<file path="src/rtl/adder_acc_fifo.sv">
// ---------------------------------------------------------------------------
// adder_acc_fifo
//
// Purpose:
//   Arithmetic front end with a result queue. Each accepted operand beat is
//   turned combinationally into a result (ADD, SUB, ACC or LOAD). The result
//   has optional unsigned saturation plus carry, signed-overflow and zero
//   flags. It is written into a DEPTH-entry circular FIFO at the accepting
//   edge. A valid/ready consumer drains the FIFO from its head.
//
// Handshake semantics (both sides):
//   A transfer happens on a rising clk edge where valid && ready are both 1.
//   - The producer holds its payload stable while valid=1 and ready=0.
//   - ready never depends combinationally on valid.
//   - in_ready depends only on reset and the stored entry count, so there is
//     no combinational path from out_ready to in_ready.
//
// Ports:
//   clk        in   1      clock, all state updates on the rising edge
//   reset      in   1      synchronous, active-high reset
//   in_valid   in   1      operand beat valid
//   in_ready   out  1      block can accept a beat
//   in_a       in   WIDTH  operand A
//   in_b       in   WIDTH  operand B (ignored for ACC and LOAD)
//   in_op      in   2      00 ADD, 01 SUB, 10 ACC, 11 LOAD
//   out_valid  out  1      FIFO head valid
//   out_ready  in   1      consumer takes the head
//   out_sum    out  WIDTH  head result
//   out_carry  out  1      head raw carry-out (SUB: 1 means a >= b)
//   out_ovf    out  1      head signed overflow of the raw operation
//   out_zero   out  1      head out_sum == 0 (after saturation)
//   acc_value  out  WIDTH  current accumulator register
//   op_count   out  CNT_W  accepted beats, wraps modulo 2^CNT_W
// ---------------------------------------------------------------------------
module adder_acc_fifo #(
  parameter int WIDTH = 8,
  parameter int DEPTH = 4,
  parameter int SAT   = 0,
  parameter int CNT_W = 16
) (
  input  logic             clk,
  input  logic             reset,
  input  logic             in_valid,
  output logic             in_ready,
  input  logic [WIDTH-1:0] in_a,
  input  logic [WIDTH-1:0] in_b,
  input  logic [1:0]       in_op,
  output logic             out_valid,
  input  logic             out_ready,
  output logic [WIDTH-1:0] out_sum,
  output logic             out_carry,
  output logic             out_ovf,
  output logic             out_zero,
  output logic [WIDTH-1:0] acc_value,
  output logic [CNT_W-1:0] op_count
);

  localparam int AW = (DEPTH > 1) ? $clog2(DEPTH) : 1;
  localparam int CW = AW + 1;
  // One FIFO entry: {sum, carry, ovf, zero}
  localparam int EW = WIDTH + 3;

  localparam logic [1:0] OP_ADD  = 2'b00;
  localparam logic [1:0] OP_SUB  = 2'b01;
  localparam logic [1:0] OP_ACC  = 2'b10;
  localparam logic [1:0] OP_LOAD = 2'b11;

  // -------------------------------------------------------------------------
  // State
  // -------------------------------------------------------------------------
  logic [EW-1:0]    r_mem [DEPTH];
  logic [AW-1:0]    r_wr_ptr;
  logic [AW-1:0]    r_rd_ptr;
  logic [CW-1:0]    r_count;
  logic [EW-1:0]    r_head;
  logic [WIDTH-1:0] r_acc;
  logic [CNT_W-1:0] r_op_count;

  // -------------------------------------------------------------------------
  // Handshake decode
  // -------------------------------------------------------------------------
  logic w_in_ready;
  logic w_out_valid;
  logic w_push;
  logic w_pop;

  assign w_in_ready  = !reset && (r_count != CW'(DEPTH));
  assign w_out_valid = (r_count != '0);
  assign w_push      = in_valid && w_in_ready;
  assign w_pop       = w_out_valid && out_ready;

  // -------------------------------------------------------------------------
  // Datapath: a single WIDTH+1 adder covers ADD, SUB (a + ~b + 1) and ACC.
  // -------------------------------------------------------------------------
  logic [WIDTH-1:0] w_x;
  logic [WIDTH-1:0] w_y;
  logic             w_cin;
  logic [WIDTH:0]   w_raw;
  logic             w_raw_ovf;

  assign w_x   = (in_op == OP_ACC) ? r_acc : in_a;
  assign w_y   = (in_op == OP_SUB) ? ~in_b :
                 (in_op == OP_ACC) ? in_a  : in_b;
  assign w_cin = (in_op == OP_SUB);
  assign w_raw = {1'b0, w_x} + {1'b0, w_y} + {{WIDTH{1'b0}}, w_cin};

  // Two's-complement overflow: operands agree in sign, result does not.
  assign w_raw_ovf = (w_x[WIDTH-1] == w_y[WIDTH-1]) &&
                     (w_raw[WIDTH-1] != w_x[WIDTH-1]);

  logic [WIDTH-1:0] w_sum;
  logic             w_carry;
  logic             w_ovf;
  logic             w_zero;
  logic [EW-1:0]    w_entry;

  always_comb begin
    w_sum   = w_raw[WIDTH-1:0];
    w_carry = w_raw[WIDTH];
    w_ovf   = w_raw_ovf;
    if (in_op == OP_LOAD) begin
      w_sum   = in_a;
      w_carry = 1'b0;
      w_ovf   = 1'b0;
    end else if (SAT != 0) begin
      // Flags keep the raw carry/ovf; only the stored value is clamped.
      if (in_op == OP_SUB) begin
        if (!w_carry) w_sum = '0;
      end else if (w_carry) begin
        w_sum = '1;
      end
    end
    w_zero = (w_sum == '0);
  end

  assign w_entry = {w_sum, w_carry, w_ovf, w_zero};

  // -------------------------------------------------------------------------
  // FIFO bookkeeping
  // -------------------------------------------------------------------------
  logic [AW-1:0] w_rd_next;
  logic [CW-1:0] w_cnt_next;

  assign w_rd_next = w_pop ? (r_rd_ptr + AW'(1)) : r_rd_ptr;

  always_comb begin
    w_cnt_next = r_count;
    case ({w_push, w_pop})
      2'b10:   w_cnt_next = r_count + CW'(1);
      2'b01:   w_cnt_next = r_count - CW'(1);
      default: w_cnt_next = r_count;
    endcase
  end

  // Storage is not reset; validity is tracked by r_count alone.
  always_ff @(posedge clk) begin
    if (w_push) r_mem[r_wr_ptr] <= w_entry;
  end

  always_ff @(posedge clk) begin
    if (reset) begin
      r_wr_ptr   <= '0;
      r_rd_ptr   <= '0;
      r_count    <= '0;
      r_head     <= '0;
      r_acc      <= '0;
      r_op_count <= '0;
    end else begin
      if (w_push) r_wr_ptr <= r_wr_ptr + AW'(1);
      r_rd_ptr <= w_rd_next;
      r_count  <= w_cnt_next;

      // The output register tracks the entry that will be at the head after
      // this edge. The entry being written this cycle becomes the head only
      // when it lands in the slot the read pointer is moving to (FIFO empty,
      // or holding one entry that is being popped). When the FIFO drains,
      // the register keeps the last popped value.
      if (w_cnt_next != '0) begin
        if (w_push && (r_wr_ptr == w_rd_next)) r_head <= w_entry;
        else                                   r_head <= r_mem[w_rd_next];
      end

      if (w_push) begin
        r_op_count <= r_op_count + CNT_W'(1);
        if (in_op == OP_ACC)  r_acc <= w_sum;
        if (in_op == OP_LOAD) r_acc <= in_a;
      end
    end
  end

  // -------------------------------------------------------------------------
  // Outputs
  // -------------------------------------------------------------------------
  assign in_ready  = w_in_ready;
  assign out_valid = w_out_valid;
  assign out_sum   = r_head[EW-1:3];
  assign out_carry = r_head[2];
  assign out_ovf   = r_head[1];
  assign out_zero  = r_head[0];
  assign acc_value = r_acc;
  assign op_count  = r_op_count;

endmodule

</file>
<file path="config.mk">
export PLATFORM = asap7
export DESIGN_NAME = adder_acc_fifo
export DESIGN_NICKNAME = d
export VERILOG_FILES = /design/src/rtl/adder_acc_fifo.sv
export SDC_FILE = /design/constraint.sdc
export NUM_CORES = 1
export LEC_CHECK = 0
export ABC_AREA = 1
export CAP_MARGIN = 20
export CELL_PAD_IN_SITES_DETAIL_PLACEMENT = 1
export CELL_PAD_IN_SITES_GLOBAL_PLACEMENT = 2
export CORE_UTILIZATION = 44
export CORNER = BC
export CTS_BUF_LIST = BUFx4_ASAP7_75t_R BUFx8_ASAP7_75t_R BUFx16f_ASAP7_75t_R
export DETAILED_ROUTE_END_ITERATION = 8
export DONT_BUFFER_PORTS = 1
export PLACE_DENSITY = 0.95
export SLEW_MARGIN = 0
export SYNTH_ARGS = -nofsm -noshare
export SYNTH_HDL_FRONTEND = slang
export SYNTH_SLANG_ARGS = --single-unit
export TNS_END_PERCENT = 30
</file>
<file path="constraint.sdc">
# times in ps, capacitances in fF
create_clock -name clk -period 680 [get_ports clk]
set_input_delay 68 -clock clk [delete_from_list [all_inputs] [get_ports clk]]
set_output_delay 68 -clock clk [all_outputs]
set_load 0.5 [all_outputs]
</file>
==> metrics.log, run 1 <==
INFO  metric syn-mean-instance-area = 0.117 um^2
INFO  metric numPortBuffers = 0
INFO  metric cpMostUsedCell = NOR2x1_ASAP7_75t_R
INFO  metric start_util = 0.447
INFO  metric stdcell_area = around 80 um^2
INFO  metric number_of_global_route_vias_before_repair = 5,112
INFO  metric yosysWarningCount = 1
INFO  metric cts_buffers = 9
INFO  metric synth_area = roughly 80 um^2
INFO  metric drive_gt1_frac = 0.160
INFO  metric post-synth-top-area-fraction = 0.319
INFO  metric flop2flop_setup_slack = approximately 300 ps
INFO  metric detail_route.vias_per_cell = 7.04
INFO  metric insertedDiodeCount = 0
INFO  metric r2r-end = r_head[5]
INFO  metric chip_width = approximately 15 um
INFO  metric critPathSlowestCell = FAx1_ASAP7_75t_R
INFO  metric final.fill_count = roughly 1,200
INFO  metric placeableCoreArea = between 150 and 200 um^2
INFO  metric final-setup-viol-count = 0
INFO  metric hold_path.class = input pin to register
INFO  metric final.setup_skew = between 3 and 4 ps
INFO  metric worstSetupEndpointType = register
INFO  metric length_in_cells_of_the_worst_reg_to_reg_path = 11
INFO  metric final_max_slew_viol_count = 0
INFO  metric routedWlPerCell = around 2.1 um
INFO  metric ys_seq_area_frac = 0.319
INFO  metric final_hold_viol_count = 0
INFO  metric cts-root-buf = BUFx4_ASAP7_75t_R
INFO  metric cts_num_sinks = 86
INFO  metric power.ir.vdd_worst = approximately 2.5 mV
INFO  metric tritoncts = done
INFO  metric timing.critical_path.arrival = between 400 and 500 ps
INFO  metric post-route-min-period = roughly 400 ps
INFO  metric status = complete, no violations
INFO  metric synth.top_cells.by_area = DFFHQNx1_ASAP7_75t_R (32%), AO21x1_ASAP7_75t_R (12%), NOR2x1_ASAP7_75t_R (7.7%)
INFO  metric largest_net_degree_at_the_start_of_global_routing = 30
INFO  metric synth.ff_latch_count = 86
INFO  metric row_count = 49
INFO  metric post_cts_clock_slew_at_the_launch_and_capture_registers_of_the_worst_setup_and_hold_paths = around 20 ps
INFO  metric total_drc_errors_in_the_routed_layout = 0
INFO  metric instance_count_of_the_mapped_netlist = approximately 670
INFO  metric power.combinational.fraction = 0.500
INFO  metric cellLeakagePower = approximately 47 nW
INFO  metric place.gp.congestion = ~0.54
INFO  metric cts_resized = 0
INFO  metric cts_max_level = 3
INFO  metric nets = 670
INFO  metric cts_max_path_buffers = 2
INFO  metric timing.max_cap.violations = 0
INFO  metric dp_hpwl = roughly 1200 um
INFO  metric die_height = ~15 um
INFO  metric critPathLaunchType = input pin
INFO  metric swShare = 0.373
INFO  metric drt_iter0_drc = just under 90
INFO  metric worst_slew_margin_rel = 0.519
INFO  metric grt_pass1_wl = ~2600 um
INFO  metric post-synth-top-area-cell = DFFHQNx1_ASAP7_75t_R
INFO  metric ys_types = 36
INFO  metric number_of_nets_produced_by_synthesis = between 600 and 700
INFO  metric finish.utilization = 0.452
INFO  metric sequential_cell_fraction_of_total_power = 0.369
INFO  metric cp_max_fo = 29
INFO  metric area_overhead_vs_synth = 1.28%
INFO  metric num_vias = roughly 5,300
INFO  metric whs_path_depth = 1
INFO  metric finalCritPeriodShare = 0.577
INFO  metric drt_pass1_iterations = 4
INFO  metric total_power = around 0.00090 W
INFO  metric required = roughly 720 ps
INFO  metric startpoint = in_op[0]
INFO  metric max_clock_freq = about 2.5 GHz
INFO  metric worstSetupPathType = input pin to register
INFO  metric placed_area = ~78 um^2
INFO  metric internal_power = ~0.00056 W
INFO  metric hold_start = reset
INFO  metric power_density = 11,300 nW/um^2
INFO  metric clkLatencyLatePin = approximately 48 ps
INFO  metric final_antenna_net_count = 0
INFO  metric ios = 59
INFO  metric path_cells = INVx4 > NOR2x2 > INVx1 > OA21x2 > AO22x1 > FAx1 > FAx1 > NOR2x1 > AO21x1 > NOR2x1 > INVx1 > AOI21x1 > OAI21x1 > NOR2x1 > NAND2x1 > NOR3x2 > OAI21x1 > AOI21x1
INFO  metric switchingPower = roughly 0.00034 W
INFO  metric totalWireLength = between 1500 and 2000 um
INFO  metric die_area = approximately 240 um^2
INFO  metric power_frac_clock = 0.132
INFO  metric worst_pin_slew = approximately 150 ps
INFO  metric grt.total_usage = 0.0860
INFO  metric final_hold_slack = roughly 15 ps
INFO  metric hold-path-endpoint = r_count[1]
INFO  metric critical_path_buffer_and_inverter_count = 3
INFO  metric cts_hold_buffers = 0
INFO  metric crit_path_max_incr_delay = between 50 and 60 ps
INFO  metric finalSetupTns = 0 ps
INFO  metric cts_setup_buffers = 0
INFO  metric gate_family_responsible_for_the_most_delay_along_the_worst_path = compound AO/OA/AOI/OAI gates
INFO  metric grt-ovfl-total = 0
INFO  metric timing.rr.start = r_count[2]
INFO  metric rsz_0062_raised_after_global_routing = no
-- worst max-delay path by stage --
stage	endpoint	slack [ps]	cells after the start
2_1_floorplan	r_head[0]	294	19
3_3_place_gp	r_head[0]	253	18
3_5_place_dp	r_head[0]	244	18
4_1_cts	r_head[0]	298	18
5_1_grt	r_head[0]	278	18
6_report	r_head[0]	288	18
-- power by group through the flow --
| stage | Combinational [W] | Clock [W] | Sequential, W |
|---|---|---|---|
| global route | 0.000473 | 0.000124 | 0.000336 |
| floorplan | 0.000430 | 0 | 0.000335 |
| global placement | 0.000444 | 0 | 0.000340 |
| detailed placement | 0.000450 | 0 | 0.000340 |
| CTS | 0.000452 | 0.000120 | 0.000333 |
| finish | 0.000450 | 0.000119 | 0.000332 |
-- layout make-up --
| cell class | instances | area [um^2] | area share |
|---|---|---|---|
| Sequential cell | 86 | 25.1 | 0.315 |
| Tap cell | 98 | 2.86 | 0.0359 |
| Inverter | 102 | 4.64 | 0.0583 |
| Multi-Input combinational cell | 447 | 45.3 | 0.569 |
| Clock buffer | 12 | 1.44 | 0.0182 |
| Clock inverter | 3 | 0.219 | 0.00275 |
-- cell families (layout without fill, tap and decap cells) --
| logic type | Yosys count | count (layout) | share of synthesized area |
|---|---|---|---|
| AO/OA/AOI/OAI | 228 | 228 | 0.298 |
| XOR/XNOR | 8 | 8 | 0.0163 |
| adder cells (fa/ha/maj) | 2 | 2 | 0.00520 |
| buffers and inverters | 136 | 117 | 0.104 |
| flip-flops | 86 | 86 | 0.319 |
| AND/OR/NAND/NOR | 209 | 209 | 0.257 |
-- per-layer routing --
layer | GRT usage | vias to the layer above | wire, um | part of all wire
M1 | - | 2121 | - | -
M2 | 0.193 | 2936 | 648 | 0.41
M3 | 0.177 | 173 | 794 | 0.50
M4 | 0.0239 | 39 | 108 | 0.068
M5 | 0.0230 | 0 | 41 | 0.026
M6 | 0 | 0 | 0 | 0
M7 | 0 | - | 0 | 0
-- flip-flops by register name, indices dropped and copies added (netlist names) --
| name | flops |
|---|---|
| r_wr_ptr | 2 |
| r_head | 11 |
| acc_value | 8 |
| r_rd_ptr | 2 |
| r_mem | 44 |
| op_count | 16 |
| r_count | 3 |
-- placed cells by master, fill, tap and decap left out, drive strengths merged --
cell	synthesis	final
OR4	1	1
AOI221	3	3
BUF	34	12
XOR2	7	7
DFFHQN	86	86
XNOR2	1	1
OR2	1	1
OAI21	31	31
OA211	2	2
NAND3	14	14
FA	2	2
INV	102	105
AND2	15	15
AND4	1	1
AOI21	36	36
NOR2	72	72
NAND2	66	66
OA21	41	41
AOI211	4	4
AO22	2	2
AO21	109	109
NOR3	2	2
AND3	37	37
-- synthesized netlist by cell type, drive strengths merged --
cell / instances
AO21: 109
INV: 102
DFFHQN: 86
NOR2: 72
NAND2: 66
OA21: 41
AND3: 37
AOI21: 36
BUF: 34
OAI21: 31
AND2: 15
NAND3: 14
XOR2: 7
AOI211: 4
AOI221: 3
AO22: 2
FA: 2
NOR3: 2
OA211: 2
AND4: 1
OR2: 1
OR4: 1
XNOR2: 1
-- metrics by stage --
stage | worst slack [ps] | std cells
final | 288 | 748
after global routing | 278 | 748
after CTS | 298 | 748
after detailed placement | 244 | 733
after global placement | 253 | 733
after floorplan | 294 | 669
Power figures use the tool's default switching activity.
==> run 2: changes to the inputs <==
- ABC_AREA: 1 -> 0
- CORE_UTILIZATION: 44 -> 41
- PLACE_DENSITY: 0.95 -> 0.92
- clock period: 680 -> 368 ps (I/O delays scaled with it)
==> metrics.log, run 2 <==
INFO  metric status = complete, no violations
INFO  metric timing.max_cap.violations = 0 (unchanged)
INFO  metric final_antenna_net_count = 0 (unchanged)
INFO  metric largest-register = r_mem
INFO  metric cts_resized = 0 (unchanged)
INFO  metric cts-root-buf = BUFx4_ASAP7_75t_R
INFO  metric cts_max_level = 3 (unchanged)
INFO  metric cts_max_path_buffers = 2 (unchanged)
INFO  metric hold_path.class = input pin to register
INFO  metric dominant_combinational_cell_family_by_area_after_synthesis = simple AND/OR/NAND/NOR gates
INFO  metric cts_num_sinks = 86 (unchanged)
INFO  metric layout_setup_ws = 28.6 ps (-259 ps)
INFO  metric detail_route.vias_per_cell = 7.36 (+4.5%)
INFO  metric global_route.usage.m3 = 0.172 (-0.00477)
INFO  metric power_density = 16,700 nW/um^2 (+47%)
INFO  metric final-setup-viol-count = 0 (unchanged)
INFO  metric number_of_nets_produced_by_synthesis = 636 (-8.2%)
INFO  metric power.ir.vdd_worst = 3.26 mV (+28%)
INFO  metric placedCellCount = 689 (-6.0%)
INFO  metric chip_width = 15.6 um (+1.5%)
INFO  metric final_hold_slack = 7.49 ps (-7.04 ps)
INFO  metric grt-ovfl-total = 0 (unchanged)
INFO  metric wl_m2 = 601 um (-7.3%)
INFO  metric post-route-min-period = about 340 ps
INFO  metric finish.utilization = 0.431 (-0.0215)
INFO  metric dr_wl_m4 = 120 um (+11%)
INFO  metric routedWlPerCell = 2.24 um (+5.2%)
INFO  metric synthTopCellsByCount = DFFHQNx1_ASAP7_75t_R (86), NAND2x1_ASAP7_75t_R (72), INVx1_ASAP7_75t_R (58)
INFO  metric worst_pin_slew = 206 ps (+52.1 ps)
INFO  metric worstSetupEndpointType = register
INFO  metric die_height = 15.6 um (+1.5%)
INFO  metric instance_count_of_the_mapped_netlist = 612 (-8.5%)
INFO  metric synth_adder_area_share = 0.0123 (+0.00712)
INFO  metric required = 408 ps (-310 ps)
INFO  metric dp_hpwl = 1170 um (-1.2%)
INFO  metric post-synth-top-area-cell = DFFHQNx1_ASAP7_75t_R
INFO  metric grt.total_usage = 0.0807 (-0.00523)
INFO  metric timing.critical_path.arrival = 380 ps (-51 ps)
INFO  metric drt_pass1_iterations = 3 (-1)
INFO  metric number_of_global_route_vias_before_repair = 5,099 (-0.25%)
INFO  metric pre_cts_setup_slack = 17.8 ps (-226 ps)
INFO  metric cts_setup_buffers = 0 (unchanged)
INFO  metric area_overhead_vs_synth = 4.06%
INFO  metric wl_m3 = 810 um (+2.0%)
INFO  metric totalWireLength = 1580 um (-0.57%)
INFO  metric yosysMostFrequentCell = DFFHQNx1_ASAP7_75t_R
INFO  metric clkLatencyLatePin = 49 ps (about the same)
INFO  metric worstSetupPathType = register to register
INFO  metric ys_types = 37 (+2.8%)
INFO  metric max_clock_freq = 2.95 GHz
INFO  metric most_common_cell_after_layout_fill_and_taps_aside = DFFHQNx1_ASAP7_75t_R
INFO  metric most_congested_layer_reported_by_global_routing = M3
INFO  metric ys_seq_area_frac = 0.331 (+0.0116)
INFO  metric post_cts_clock_slew_at_the_launch_and_capture_registers_of_the_worst_setup_and_hold_paths = 18 ps (-2 ps)
INFO  metric num_vias = 5,205 (-1.2%)
INFO  metric final.setup_skew = 3.44 ps (+0.163 ps)
INFO  metric groute.layer.m4.usage = 0.0235 (-0.000347)
INFO  metric gr-usage-m2 = 0.169 (-0.0236)
INFO  metric placeableCoreArea = 183 um^2 (+4.1%)
INFO  metric drt_iter0_drc = 118 (+36%)
INFO  metric tritoncts = done
INFO  metric grt_pass1_wl = 2510 um (-2.1%)
INFO  metric place.gp.congestion = 0.540 (+0.63%)
INFO  metric cp_max_fo = 12 (-59%)
INFO  metric yosysWarningCount = 1 (unchanged)
INFO  metric drive_gt1_frac = 0.379 (+0.219)
INFO  metric post_layout_nonfiller_instances = 707 (-5.5%)
INFO  metric ys_dominant_reg_cell = DFFHQNx1_ASAP7_75t_R
INFO  metric ios = 59 (unchanged)
INFO  metric start_util = 0.414 (-0.0326)
INFO  metric syn-mean-instance-area = 0.124 um^2 (+5.5%)
INFO  metric cellLeakagePower = 51.0 nW (+9.6%)
INFO  metric layout_common_cells = DFFHQNx1_ASAP7_75t_R (86), NAND2x1_ASAP7_75t_R (71), INVx1_ASAP7_75t_R (57), OA21x2_ASAP7_75t_R (56), AND2x2_ASAP7_75t_R (53)
INFO  metric synth.ff_latch_count = 86 (unchanged)
INFO  metric yosys.area_share.simple = 0.272 (+0.0147)
INFO  metric insertedDiodeCount = 0 (unchanged)
INFO  metric finalSetupTns = 0 ps (unchanged)
INFO  metric synth-compound-area-share = 0.247 (-0.0508)
INFO  metric async_flop_share = 0 (unchanged)
INFO  metric worst_slew_margin_rel = 0.356 (-0.163)
INFO  metric synth.top_cells.by_area = DFFHQNx1_ASAP7_75t_R (33%), NAND2x1_ASAP7_75t_R (8.3%), OA21x2_ASAP7_75t_R (7.5%)
INFO  metric largest_net_degree_at_the_start_of_global_routing = 42 (+40%)
INFO  metric cts_buffers = 9 (unchanged)
INFO  metric total_drc_errors_in_the_routed_layout = 0 (unchanged)
INFO  metric rsz_0062_raised_after_global_routing = no
INFO  metric final_hold_viol_count = 0 (unchanged)
INFO  metric numPortBuffers = 0 (unchanged)
INFO  metric die_area = 243 um^2 (+3.1%)
INFO  metric nets = 626 (-6.6%)
INFO  metric final_max_slew_viol_count = 0 (unchanged)
INFO  metric largest_register_ff_count = 44 (unchanged)
INFO  metric row_count = 50 (+2.0%)
INFO  metric post-synth-top-area-fraction = 0.331 (+0.0116)
INFO  metric critPathLaunchType = register
INFO  metric cts_hold_buffers = 1 (+1)
INFO  metric synth_area = 75.8 um^2 (-3.5%)
INFO  metric yosys.area_share.xor_xnor = 0.0722 (+0.0558)
INFO  metric finalCritPeriodShare = 0.922
[run 2: power breakdown]
part           internal, W  leakage [nW]  total (W)  switching, W
Sequential        0.000480          13.0   0.000532     0.0000513
Clock            0.0000879          1.15   0.000208      0.000120
Combinational     0.000315          36.9   0.000574      0.000258
[run 2: kinds of logic after synthesis]
family                   after synthesis
adder cells (fa/ha/maj)                6
flip-flops                            86
XOR/XNOR                              34
AO/OA/AOI/OAI                        170
AND/OR/NAND/NOR                      226
buffers and inverters                 90
[run 2: area by class of cell]
type | instances | area [um^2]
clock buffers | 12 | 1.30
well taps | 100 | 2.92
inverters | 58 | 2.55
fillers | 1169 | 104
clock inverters | 4 | 0.262
multi-input cells | 436 | 45.8
repair buffers | 11 | 0.933
flip-flops and latches | 86 | 25.1
[run 2: critical path: stages (launching register included)]
cell,delay [ps]
DFFHQNx1_ASAP7_75t_R,51
AND2x2_ASAP7_75t_R,26
AO21x1_ASAP7_75t_R,25
OR2x2_ASAP7_75t_R,24
XOR2x2_ASAP7_75t_R,39
XNOR2x2_ASAP7_75t_R,29
OR3x1_ASAP7_75t_R,38
BUFx3_ASAP7_75t_R,30
OA211x2_ASAP7_75t_R,33
OAI21x1_ASAP7_75t_R,9
OA211x2_ASAP7_75t_R,22
[run 2: path summary, 6_finish.rpt]
check / from / to / slack [ps] / cells past startpoint
worst min-delay path: out_ready / r_count[2] / 7 / 3
worst max-delay path: r_count[2] / r_head[4] / 29 / 10
worst min register to register: r_mem[1][6] / r_mem[1][6] / 36 / 1
worst max register to register: r_count[2] / r_head[4] / 29 / 10
[run 2: per-layer routing]
layer  vias up  part of all wire
M1        2043                 -
M2        2915              0.38
M3         202              0.51
M4          45             0.076
M5           0             0.032
M6           0                 0
M7           -                 0
[run 2: per-stage QoR]
| step | power (W) | area (um^2) |
|---|---|---|
| after global placement | 0.00111 | 77.1 |
| after global routing | 0.00136 | 78.8 |
| after CTS | 0.00132 | 78.8 |
| after floorplan | 0.00107 | 76.4 |
| after detailed placement | 0.00112 | 77.1 |
| final | 0.00131 | 78.8 |
==> run 3: changes to the inputs <==
- CORE_UTILIZATION: 41 -> 37
- PLACE_DENSITY: 0.92 -> 0.88
- clock period: 368 -> 310 ps (I/O delays scaled with it)
==> metrics.log, run 3 (same netlist as run 2, synthesis figures left out) <==
INFO  metric worst_slew_margin_rel = 0.569 (+0.213)
INFO  metric final-setup-viol-count = 0 (unchanged)
INFO  metric numPortBuffers = 0 (unchanged)
INFO  metric start_util = 0.379 (-0.0355)
INFO  metric detail_route.vias_per_cell = 7.17 (-2.6%)
INFO  metric critPathLaunchType = register
INFO  metric ios = 59 (unchanged)
INFO  metric timing.max_cap.violations = 0 (unchanged)
INFO  metric status = complete, no violations
INFO  metric post-route-min-period = 303 ps (-36.2 ps)
INFO  metric critical_path_buffer_and_inverter_count = 1 (unchanged)
INFO  metric path_cells = OA21x2 > FAx1 > BUFx3 > OA21x2 > OA21x2 > OR4x1 > AO31x2 > AO21x2 > XNOR2x2 > AOI211x1 > NOR2x1 > OA211x2
INFO  metric required = 351 ps (-57 ps)
INFO  metric cts_max_level = 3 (unchanged)
INFO  metric hold_path.class = input pin to register
INFO  metric num_vias = 5,347 (+2.7%)
INFO  metric cts_setup_buffers = 0 (unchanged)
INFO  metric stdcell_area = 82.4 um^2 (+4.5%)
INFO  metric placed_area = 80.2 um^2 (+4.0%)
INFO  metric area_overhead_vs_synth = 8.70%
INFO  metric grt.total_usage = 0.0776 (-0.00315)
INFO  metric dp_hpwl = 1240 um (+6.3%)
INFO  metric cts-root-buf = BUFx4_ASAP7_75t_R
INFO  metric finish.utilization = 0.411 (-0.0194)
INFO  metric chip_width = 16.3 um (+4.6%)
INFO  metric totalWireLength = 1660 um (+5.1%)
INFO  metric final.setup_skew = 3.68 ps (+0.239 ps)
INFO  metric power.ir.vdd_worst = 4.77 mV (+46%)
INFO  metric power_density = 19,700 nW/um^2 (+19%)
INFO  metric die_area = 266 um^2 (+9.4%)
INFO  metric final_hold_viol_count = 0 (unchanged)
INFO  metric wl_m3 = 818 um (+0.99%)
INFO  metric number_of_global_route_vias_before_repair = 5,168 (+1.4%)
INFO  metric largest-register = r_mem
INFO  metric clkLatencyLatePin = 50 ps (about the same)
INFO  metric tritoncts = done
INFO  metric routedWlPerCell = 2.23 um (-0.44%)
INFO  metric row_count = 52 (+4.0%)
INFO  metric cellLeakagePower = 54.7 nW (+7.2%)
INFO  metric final_max_slew_viol_count = 0 (unchanged)
INFO  metric final_hold_slack = 6.09 ps (-1.40 ps)
INFO  metric worstSetupPathType = register to register
INFO  metric most_common_cell_after_layout_fill_and_taps_aside = DFFHQNx1_ASAP7_75t_R
INFO  metric wl_m2 = 679 um (+13%)
INFO  metric worstSetupEndpointType = register
INFO  metric post_cts_clock_slew_at_the_launch_and_capture_registers_of_the_worst_setup_and_hold_paths = 21 ps (+2 ps)
INFO  metric cts_num_sinks = 86 (unchanged)
INFO  metric dr_wl_m4 = 129 um (+7.5%)
INFO  metric layout_common_cells = DFFHQNx1_ASAP7_75t_R (85), NAND2x1_ASAP7_75t_R (71), INVx1_ASAP7_75t_R (57), OA21x2_ASAP7_75t_R (56), AND2x2_ASAP7_75t_R (53)
INFO  metric total_drc_errors_in_the_routed_layout = 0 (unchanged)
INFO  metric cts_buffers = 9 (unchanged)
INFO  metric largest_register_ff_count = 44 (unchanged)
INFO  metric nets = 661 (+5.6%)
INFO  metric place.gp.congestion = 0.559 (+3.5%)
INFO  metric insertedDiodeCount = 0 (unchanged)
INFO  metric cpMostUsedCell = OA21x2_ASAP7_75t_R
INFO  metric grt-ovfl-total = 0 (unchanged)
INFO  metric crit_path_max_incr_delay = 42 ps (-10 ps)
INFO  metric final_antenna_net_count = 0 (unchanged)
INFO  metric cp_max_fo = 5 (-7)
INFO  metric timing.critical_path.arrival = 344 ps (-35 ps)
INFO  metric worst_pin_slew = 138 ps (-68.0 ps)
INFO  metric drt_iter0_drc = 77 (-35%)
INFO  metric placeableCoreArea = 200 um^2 (+9.4%)
INFO  metric drt_pass1_iterations = 3 (unchanged)
INFO  metric grt_pass1_wl = 2640 um (+5.1%)
INFO  metric cts_max_path_buffers = 2 (unchanged)
INFO  metric largest_net_degree_at_the_start_of_global_routing = 42 (unchanged)
INFO  metric critPathSlowestCell = DFFHQNx1_ASAP7_75t_R
INFO  metric rsz_0062_raised_after_global_routing = yes
INFO  metric drive_gt1_frac = 0.417 (+0.0385)
INFO  metric max_clock_freq = 3.30 GHz (+12%)
INFO  metric gate_family_responsible_for_the_most_delay_along_the_worst_path = compound AO/OA/AOI/OAI gates
INFO  metric die_height = 16.3 um (+4.6%)
INFO  metric finalCritPeriodShare = 0.978 (+0.0558)
[run 3: worst paths after layout]
check	to	start	cells past startpoint	slack [ps]
setup / recovery	acc_value[7]	acc_value[0]	12	7
hold / removal	r_count[0]	reset	3	6
setup reg to reg	acc_value[7]	acc_value[0]	12	7
hold reg to reg	r_mem[0][6]	r_mem[0][6]	1	36
[run 3: power by group]
part | internal, W | switching (W)
sequential | 0.000570 | 0.0000648
clock | 0.000121 | 0.000154
combinational | 0.000399 | 0.000316
[run 3: final cells by class]
class                           instances  area [um^2]
Fill cell                            1205          118
Multi-Input combinational cell        436         45.8
Sequential cell                        86         25.1
Timing Repair Buffer                   46         4.05
Tap cell                              104         3.03
Inverter                               58         2.55
Clock buffer                           12         1.44
Clock inverter                          4        0.350
[run 3: per-stage QoR]
stage               setup TNS (ps)  worst slack (ps)  cells  total power [W]
floorplan                     -778             -62.8    612          0.00128
global placement              -397             -24.3    726          0.00135
detailed placement            -537             -30.7    726          0.00137
CTS                              0              2.88    746          0.00163
global route                 -5.54             -3.94    746          0.00168
finish                           0              6.77    746          0.00163
[run 3: repair_timing]
action	CTS	global route
endpoints found under the hold margin	5	0
resized for setup	0	3
endpoints found under the setup margin	0	14
hold buffers	4	0
[run 3: tightest hold or removal path: cells and delay by family]
| kind | cells | cell delay [ps] |
|---|---|---|
| simple gates | 1 | 10 |
| buf+inv | 2 | 27 |
[run 3: layer usage]
metal / vias up / track usage / share of wire
M7: - / 0 / 0
M1: 2114 / - / -
M6: 0 / 0 / 0
M2: 2970 / 0.172 / 0.41
M3: 225 / 0.161 / 0.49
M4: 38 / 0.0252 / 0.078
M5: 0 / 0.0171 / 0.022
